## src/rtl/enc_if_pkg.sv

```systemverilog
// Shared constants for the registered 4-input priority encoder.
//   Y_W         width of the request vector
//   A_W         width of the encoded output {multi, valid, idx}
//   IDX_W       width of the index field A[1:0]
//   A_VALID_BIT position of the "any request" flag in A
//   A_MULTI_BIT position of the "two or more requests" flag in A
package enc_if_pkg;

    localparam int Y_W         = 4;
    localparam int A_W         = 4;
    localparam int IDX_W       = 2;
    localparam int A_VALID_BIT = 2;
    localparam int A_MULTI_BIT = 3;

endpackage : enc_if_pkg

```

## src/rtl/enc_if_prio_comb.sv

```systemverilog
// Combinational core of the priority encoder.
// Ports:
//   Y     in   [3:0]  request vector, Y[3] has the highest priority
//   idx   out  [1:0]  index of the highest-priority set bit (0 when Y == 0)
//   valid out         at least one request set
//   multi out         two or more requests set
module enc_if_prio_comb
    import enc_if_pkg::*;
(
    input  logic [Y_W-1:0]   Y,
    output logic [IDX_W-1:0] idx,
    output logic             valid,
    output logic             multi
);

    logic [2:0] req_cnt;

    always_comb begin
        idx = '0;
        if (Y[3]) begin
            idx = 2'd3;
        end else if (Y[2]) begin
            idx = 2'd2;
        end else if (Y[1]) begin
            idx = 2'd1;
        end else if (Y[0]) begin
            idx = 2'd0;
        end else begin
            idx = 2'd0;
        end
    end

    always_comb begin
        req_cnt = '0;
        for (int i = 0; i < Y_W; i++) begin
            req_cnt = req_cnt + 3'(Y[i]);
        end
    end

    assign valid = |Y;
    // multi can only be set when valid is, since it needs at least two bits.
    assign multi = (req_cnt >= 3'd2);

endmodule : enc_if_prio_comb

```

## src/rtl/enc_if_reg.sv

```systemverilog
// Registered 4-input priority encoder. One cycle of latency from Y to A,
// no combinational path from Y to A.
// Ports:
//   clk    in         system clock, rising edge active
//   rst_n  in         synchronous active-low reset, clears A
//   Y      in   [3:0] request vector, Y[3] has the highest priority
//   A      out  [3:0] registered code {multi, valid, idx[1:0]}
module enc_if_reg
    import enc_if_pkg::*;
(
    input  logic           clk,
    input  logic           rst_n,
    input  logic [Y_W-1:0] Y,
    output logic [A_W-1:0] A
);

    logic [IDX_W-1:0] idx;
    logic             valid;
    logic             multi;
    logic [A_W-1:0]   a_next;

    enc_if_prio_comb u_prio (
        .Y     (Y),
        .idx   (idx),
        .valid (valid),
        .multi (multi)
    );

    always_comb begin
        a_next              = '0;
        a_next[IDX_W-1:0]   = idx;
        a_next[A_VALID_BIT] = valid;
        a_next[A_MULTI_BIT] = multi;
    end

    always_ff @(posedge clk) begin
        if (!rst_n) begin
            A <= '0;
        end else begin
            A <= a_next;
        end
    end

endmodule : enc_if_reg

```

## config.mk

```make
export PLATFORM = ihp-sg13g2
export DESIGN_NAME = enc_if_reg
export DESIGN_NICKNAME = d
export VERILOG_FILES = /design/src/rtl/enc_if_pkg.sv /design/src/rtl/enc_if_prio_comb.sv /design/src/rtl/enc_if_reg.sv
export SDC_FILE = /design/constraint.sdc
export NUM_CORES = 1
export LEC_CHECK = 0
export ABC_AREA = 0
export BUFFER_PORTS_ARGS = -buffer_cell sg13g2_buf_2
export CAP_MARGIN = 10
export CORE_AREA = 18 18 81 84
export CTS_CLUSTER_DIAMETER = 50
export DETAILED_ROUTE_END_ITERATION = 16
export DIE_AREA = 0 0 99 102
export SLEW_MARGIN = 15
export SYNTH_ARGS = -nofsm -noshare
export SYNTH_HDL_FRONTEND = slang
export SYNTH_SLANG_ARGS = --single-unit
```

## constraint.sdc

```tcl
create_clock -name clk -period 1 [get_ports clk]
set_input_delay 0.05 -clock clk [delete_from_list [all_inputs] [get_ports clk]]
set_output_delay 0.05 -clock clk [all_outputs]
set_load 0.05 [all_outputs]
```

======== Yosys cells after proc, flatten, opt, wreduce, memory -nomap -nowiden ========
Index checks and enable logic that the tools add are counted.
cells by class
  add/sub/neg operators ................... 3
  multipliers ............................. 0
  divide/modulo/power cells ............... 0
  order comparisons ....................... 1
  eq/ne operators ......................... 0
  shifts and indexed selects .............. 0
  muxes and demuxes ....................... 3
  bitwise logic cells ..................... 0
  reduce and logical (&&, ||, !) cells .... 1
operators with widths
  cell                number
  $add 3x1->3         2
  $mux 2              2
  $reduce_or 4->1     1
  $ge 3x2->1 const B  1
  $add 1x1->2         1
  $mux 1              1
word-level totals
  register bits ........................... 4
  bits in latches ......................... 0
  bits in writable memories ............... 0
  ROM bits ................................ 0
  output and inout bits ................... 4
  word-level logic and storage cells ...... 9
  memories kept ........................... 0

======== Logic depth before layout (Yosys ltp) ========
Gate-level depths: netlist of the first run.
  depth after elaboration ................. 4
  mapped depth ............................ 3

======== Modules after synthesis ========
A second synthesis of the first run with hierarchy kept.
second synthesis, totals
  cell total of the unflattened synthesis .. 19
  area, all modules ....................... 330.2 um^2
modules (own cells, without submodules)
  module            instances  cells an instance  area an instance (um^2)  sequential area each (um^2)
  enc_if_reg        1          9                  239.5                    196.0
  enc_if_prio_comb  1          10                 90.7                     0.0

======== Worst setup path before layout of the first run ========
OpenSTA, ideal clock, no wires.
  path kind ............................... input to register
  from .................................... input Y[0]
  to ...................................... register A[3]
  arrival ................................. 0.285 ns
  required time ........................... 0.880 ns
  slack ................................... 0.595 ns
  stages .................................. 3
  path through ............................ or2_1 o21ai_1 nor2_1
between the ends
  longest elaborated chain between the ends .. 4
RTL lines
  what                      RTL line                source
  start: declaration        enc_if_reg.sv:13        input logic [Y_W-1:0] Y,
  $add 1x1->2               enc_if_prio_comb.sv:36  req_cnt = req_cnt + 3'(Y[i]);
  $add 3x1->3 (2 in a row)  enc_if_prio_comb.sv:36
  $ge 3x2->1                enc_if_prio_comb.sv:42  assign multi = (req_cnt >= 3'd2);
  end signal: assignment    enc_if_reg.sv:40        A <= a_next;
  end: declaration          enc_if_reg.sv:14        output logic [A_W-1:0] A
No other way between the ends.
A chain may end at the register's enable or synchronous reset.

======== Worst setup path after layout of the first run ========
  from .................................... register A[2]
  to ...................................... output A[2]
No word-level cell between the ends.

==> qor.csv, run 1 <==
stage,metric,value,unit
run_status,status,"complete, no violations",
placed_design,io_buffers,9,
floorplanning,boundaryPins,10,
final_layout,fin_nets,40,
sta,drv_slew,0,
final_layout,largest-register,A,
worst_setup_path,cp-start-kind,flip-flop,
worst_setup_path,crit_slowest_cell,dfrbpq_1,
detailed_routing,antenna_left,0,
grt,grt_antenna_before_repair,0,
synthesis,netlist_area,307,um2
placed_design,post_dp_cell_area,410,um2
sta,maxSlewHeadroom,95.4,%
detailed_routing,first_pass_iters,2,
power,pwr-share-seq,61.3,%
synthesis,synth_cell_types,10,
final_layout,antenna_cells,0,
power,p_leak,222,nW
clock_network,postCtsSetupRepairBufs,0,
worst_setup_path,crit_path_max_incr_delay,0.17,ns
synthesis,yosys_warnings,1,
final_layout,drive_gt1_share,37.5,%
clock_network,cts_buffer_depth,2,
grt,grt-ovfl-total,0,
clock_network,ctsRootBufferMaster,buf_2,
final_layout,design_area,437,um2
clock_network,ctsResizeCount,0,
detailed_routing,drt-total-wl,688,um
worst_setup_path,worstSetupEndpointType,primary output,
placed_design,place_congestion,0.478,
synthesis,synth_xor_area_share,0,%
synthesis,synth.area.mux_share,0,%
worst_setup_path,cp_max_fo,1,
floorplanning,start_util,7.65,%
clock_network,cts_hold_buf,0,
min_path,hold_path.class,in -> reg,
synthesis,avgSynthCellArea,18.0,um2
floorplanning,rows,17,
worst_setup_path,crit_family,flip-flops,
synthesis,ys_seq_area_share,63.9,%
detailed_routing,via_per_inst,4.75,
synthesis,synth_comb_area_leader,compound AO/OA/AOI/OAI gates,
sta,fin_crit,0.491,ns
sta,hold_viol,0,
clock_network,cts_buffers,3,
clock_network,clk_pin_slew,0.03,ns
run,cap_violations,0,
grt,grtUsageTotal,1.17,%
min_path,whs_path_depth,2,
worst_setup_path,arrival,0.44,ns
clock_network,cts.sinks,4,
synthesis,synth_top_area_share,63.9,%
grt,first_global_vias,179,
grt,grt_max_degree,6,
synthesis,synth-compound-area-share,16.0,%
power,p_sw,0.0700,mW
sta,setup_viol,0,
sta,rsz0062_at_grt,false,
detailed_routing,drtIter0Drc,20,
final_layout,layout_commonest_cell,buf_2,
synthesis,syn_inst,17,
worst_setup_path,path_buf_inv,1,
synthesis,synth-simple-area-share,14.2,%
power,pwr-share-clk,25.9,%
min_path,min_from,rst_n,
synthesis,ys_ff_latch,4,
final_layout,final_cell_mix,"buf_2 (12), dfrbpq_1 (4), tiehi (4)",
power,switching_share,18.9,%
detailed_routing,post-route-drc-count,0,
floorplanning,die_width,99,um
power,pwr-share-comb,12.8,%
power,peakVddDrop,1.84,mV
floorplanning,core-area,4010,um2
synthesis,synthTopCellsByArea,"dfrbpq_1 (64%), a21oi_1 (5.9%), nor2b_1 (5.9%), o21ai_1 (5.9%), a21o_1 (4.1%)",
sta,max_clock_freq,2.04,GHz
worst_setup_path,path_cells,buf_2,
clock_network,cts_max_level,1,
grt,grt_pass1_wl,1080,um
floorplanning,die_y,102,um
final_layout,syn_to_final_growth,42.6,%
sta,tns,0,ns
final_layout,top_regs,A x4,
worst_setup_path,criticalPathCategory,reg -> out,
synthesis,synth_top_cell_by_area,dfrbpq_1,
final_layout,largest_register_ffs,4,
placed_design,dp_slack,0.493,ns
sta,tightest_slew,0.116,ns
sta,fin_crit_sh,49.1,%
floorplanning,die_area,10100,um2
detailed_routing,via_count,152,
detailed_routing,wl_per_cell,21.5,um
sta,drv_fanout,0,
floorplanning,num_tap_cells,0,
min_path,hold_end,A[2],
power,p_per_area,845,nW/um2
clock_network,tritoncts,done,
power,p_int,0.299,mW
worst_setup_path,critPathRequiredTime,0.95,ns
sta,setup_slack,0.509,ns
## metal layers
metal	share of wire, %	wire, um	track usage, %	up-vias
Metal2	30	205	1.83	68
Metal5	0	0	0	-
Metal3	70	482	2.71	0
Metal4	0	0	0	0
Metal1	-	-	-	84
## area by class of cell
class,instances,area (um2)
clock buffers,3,27.2
flip-flops and latches,4,196
fillers,313,3570
inverters,2,10.9
repair buffers,9,81.6
tie cells,4,29.0
multi-input cells,10,92.5
## worst max-delay path by stage
stage,slack (ns),cells after the start,to,startpoint
after floorplan,0.59,3,A[3],Y[0]
after global placement,0.50,4,A[3],Y[0]
after detailed placement,0.49,4,A[3],Y[1]
after CTS,0.50,1,A[1],A[1]
after global routing,0.47,1,A[2],A[2]
final,0.51,1,A[2],A[2]
## stage by stage
stage | cells | power, mW | hold slack, ns | util [%]
after global placement | 29 | 0.275 | 0.230 | 10.2
after detailed placement | 29 | 0.276 | 0.239 | 10.2
after floorplan | 20 | 0.256 | 0.135 | -
after CTS | 32 | 0.375 | 0.0943 | 10.9
final | 32 | 0.370 | 0.0959 | 10.9
after global routing | 32 | 0.385 | 0.103 | 10.9
## kinds of logic (layout without fill, tap and decap cells)
kind of cell    count (synthesis)  in the layout
compound gates                  5              5
simple gates                    5              5
flops                           4              4
buf+inv                         2             14
other cells                     1              4
## cells in the mapped netlist
cell / count
dfrbpq_1: 4
a21oi_1: 2
inv_1: 2
nor2b_1: 2
o21ai_1: 2
a21o_1: 1
nor2_1: 1
nor3_1: 1
or2_1: 1
tiehi: 1
## power by group through the flow
stage          registers [mW]  clock network (mW)  logic [mW]
2_1_floorplan           0.246                   0     0.00985
6_report                0.227              0.0956      0.0475
3_3_place_gp            0.228                   0      0.0468
4_1_cts                 0.227               0.100      0.0482
3_5_place_dp            0.228                   0      0.0480
5_1_grt                 0.227               0.106      0.0521
Note: power is estimated with default switching activity, not from simulation.
==> run 2, diff against run 1 <==
ABC_AREA = 1   (was 0)
clock period = 0.8 ns   (was 1 ns; I/O delays follow)
==> run 2 against run 1 <==
Net effect:
- sequential share of layout area is 1.3 points lower
- count of clock-buffer cells in the layout unchanged
- first-iteration DRC count fell by 65%
- critical path depth stayed put
- global-route usage unchanged
- die area is the same
- critical path type unchanged
- largest power group unchanged
==> qor.csv, run 2 <==
stage,metric,value,unit,change
synthesis,yosys_warnings,1,,unchanged
floorplanning,num_tap_cells,0,,unchanged
min_path,hold_path.class,in -> reg,,unchanged
synthesis,netlist_area,319,um2,was 307 um2
detailed_routing,via_per_inst,4.65,,was 4.75
sta,tns,0,ns,unchanged
floorplanning,boundaryPins,10,,unchanged
placed_design,place_congestion,0.477,,was 0.478
synthesis,ys_ff_latch,4,,unchanged
final_layout,postLayoutCoreUtil,11.2,%,was 10.9%
final_layout,fillers,307,,was 313
detailed_routing,drt-total-wl,704,um,was 688 um
run,cap_violations,0,,unchanged
power,power.total,0.470,mW,was 0.370 mW
min_path,min_from,rst_n,,unchanged
floorplanning,die_y,102,um,unchanged
synthesis,synth-compound-area-share,5.68,%,was 16.0%
grt,grtUsageTotal,1.17,%,unchanged
worst_setup_path,worstSetupEndpointType,primary output,,unchanged
synthesis,synth_comb_area_leader,simple AND/OR/NAND/NOR gates,,was compound AO/OA/AOI/OAI gates
worst_setup_path,crit_path_max_incr_delay,0.17,ns,about the same
power,p_sw,0.0955,mW,was 0.0700 mW
worst_setup_path,startpoint,A[2],,unchanged
clock_network,clk_pin_slew,0.03,ns,about the same
detailed_routing,via_count,158,,was 152
final_layout,drive_gt1_share,44.1,%,was 37.5%
sta,maxSlewHeadroom,95.3,%,was 95.4%
detailed_routing,antenna_left,0,,unchanged
synthesis,synth_xor_area_share,0,%,unchanged
worst_setup_path,criticalPathCategory,reg -> out,,unchanged
clock_network,postCtsSetupRepairBufs,0,,unchanged
sta,max_clock_freq,2.04,GHz,
grt,first_global_vias,182,,was 179
sta,hold_viol,0,,unchanged
worst_setup_path,crit_slowest_cell,dfrbpq_1,,unchanged
sta,drv_slew,0,,unchanged
power,pwr-share-clk,26.9,%,was 25.9%
final_layout,multi_input_area,105,um2,was 92.5 um2
final_layout,regArea,196,um2,unchanged
clock_network,ctsRootBufferMaster,buf_2,,unchanged
sta,tightest_slew,0.117,ns,was 0.116 ns
synthesis,synth-simple-area-share,27.3,%,was 14.2%
final_layout,layout_commonest_cell,buf_2,,unchanged
synthesis,syn_inst,19,,was 17
final_layout,top_regs,A x4,,unchanged
synthesis,ys_seq_area_share,61.4,%,was 63.9%
worst_setup_path,arrival,0.45,ns,was 0.44 ns
sta,fin_crit,0.491,ns,
synthesis,avgSynthCellArea,16.8,um2,was 18.0 um2
floorplanning,rows,17,,unchanged
grt,busiest_layer,Metal3,,unchanged
detailed_routing,first_pass_iters,2,,unchanged
floorplanning,die_area,10100,um2,unchanged
worst_setup_path,cp-start-kind,flip-flop,,unchanged
clock_network,cts_buffer_depth,2,,unchanged
clock_network,tritoncts,done,,unchanged
final_layout,final_cell_mix,"buf_2 (12), dfrbpq_1 (4), tiehi (4), nand2_1 (4)",,"was buf_2 (12), dfrbpq_1 (4), tiehi (4)"
worst_setup_path,cp_max_fo,1,,unchanged
floorplanning,start_util,7.96,%,was 7.65%
synthesis,synth_top_cell_by_area,dfrbpq_1,,unchanged
clock_network,cts.sinks,4,,unchanged
final_layout,largest-register,A,,unchanged
grt,grtUsagemetal3,3.05,%,was 2.71%
synthesis,synth_top_area_share,61.4,%,was 63.9%
floorplanning,die_width,99,um,unchanged
final_layout,antenna_cells,0,,unchanged
worst_setup_path,path_buf_inv,1,,unchanged
sta,rsz0062_at_grt,false,,unchanged
power,p_leak,223,nW,was 222 nW
power,p_per_area,1040,nW/um2,was 845 nW/um2
grt,grt_use_metal4,0,%,unchanged
synthesis,synth_cell_types,10,,unchanged
power,pwr-share-seq,60.2,%,was 61.3%
synthesis,synthTopCellsByArea,"dfrbpq_1 (61%), nand2_1 (9.1%), nor2_2 (6.8%), a21oi_1 (5.7%), inv_1 (3.4%)",,"was dfrbpq_1 (64%), a21oi_1 (5.9%), nor2b_1 (5.9%), o21ai_1 (5.9%), a21o_1 (4.1%)"
power,switching_share,20.3,%,was 18.9%
grt,use_metal2,1.41,%,was 1.83%
detailed_routing,wl_per_cell,20.7,um,was 21.5 um
sta,fin_crit_sh,61.3,%,
synthesis,ys.flop_type,dfrbpq_1,,unchanged
power,pwr-share-comb,12.9,%,was 12.8%
detailed_routing,drtIter0Drc,7,,was 20
final_layout,largest_register_ffs,4,,unchanged
worst_setup_path,crit_family,flip-flops,,unchanged
synthesis,ys_top_cells_by_count,"dfrbpq_1 (4), nand2_1 (4), a21oi_1 (2), inv_1 (2), nor2_2 (2)",,"was dfrbpq_1 (4), a21oi_1 (2), inv_1 (2), nor2b_1 (2), o21ai_1 (2)"
power,peakVddDrop,3.98,mV,was 1.84 mV
clock_network,ctsResizeCount,0,,unchanged
clock_network,cts_max_level,1,,unchanged
final_layout,fin_nets,42,,was 40
clock_network,cts_hold_buf,0,,unchanged
worst_setup_path,critPathRequiredTime,0.76,ns,was 0.95 ns
final_layout,syn_to_final_growth,40.9,%,was 42.6%
grt,grt_antenna_before_repair,0,,unchanged
sta,drv_fanout,0,,unchanged
placed_design,io_buffers,9,,unchanged
run_status,status,"complete, no violations",,unchanged
synthesis,synth.area.mux_share,0,%,unchanged
detailed_routing,post-route-drc-count,0,,unchanged
power,p_int,0.374,mW,was 0.299 mW
worst_setup_path,path_cells,buf_2,,unchanged
grt,grt-ovfl-total,0,,unchanged
grt,grt_pass1_wl,1020,um,was 1080 um
sta,setup_viol,0,,unchanged
floorplanning,core-area,4010,um2,unchanged
grt,grt_max_degree,4,,was 6
clock_network,cts_buffers,3,,unchanged
-- run 2: cell types whose count changed after synthesis, sizes merged --
cell / previous run / this run
or2: 1 / 0
o21ai: 2 / 0
nand2: 0 / 5
a21o: 1 / 0
nor2: 1 / 3
nor2b: 2 / 1
nor3: 1 / 0
nand2b: 0 / 1
-- run 2: layout make-up --
class                           instances  share of cell area [%]
Sequential cell                         4                    43.5
Multi-Input combinational cell         12                    23.4
Timing Repair Buffer                    9                    18.1
Tie cell                                4                    6.45
Clock buffer                            3                    6.05
Inverter                                2                    2.42
-- run 2: final timing paths --
| check | end | slack [ns] | cells after the start |
|---|---|---|---|
| worst max-delay path | A[2] | 0.31 | 1 |
| worst min-delay path | A[3] | 0.07 | 3 |
-- run 2: per-stage QoR --
step | hold WS [ns] | instance area (um2) | cells | worst slack, ns
floorplan | 0.126 | 341 | 22 | 0.474
global placement | 0.211 | 423 | 31 | 0.368
detailed placement | 0.219 | 423 | 31 | 0.345
CTS | 0.0676 | 450 | 34 | 0.298
global route | 0.0721 | 450 | 34 | 0.267
finish | 0.0680 | 450 | 34 | 0.309
-- run 2: power by group through the flow --
stage / clock network, mW / logic [mW] / registers (mW)
floorplan: 0 / 0.0136 / 0.307
global placement: 0 / 0.0600 / 0.285
detailed placement: 0 / 0.0617 / 0.285
CTS: 0.132 / 0.0618 / 0.283
global route: 0.144 / 0.0662 / 0.284
finish: 0.127 / 0.0605 / 0.283
-- run 2: metal layers --
layer,part of all wire (%),up-vias,routed length (um)
Metal3,72,0,508
Metal4,0,0,0
Metal1,-,86,-
Metal2,28,72,195
Metal5,0,-,0
-- run 2: kinds of logic (layout without fill, tap and decap cells) --
logic type	count (synthesis)	in the layout
other	1	4
and+or+nand+nor	10	10
DFF	4	4
buffers and inverters	2	14
AOI/OAI and AO/OA	2	2
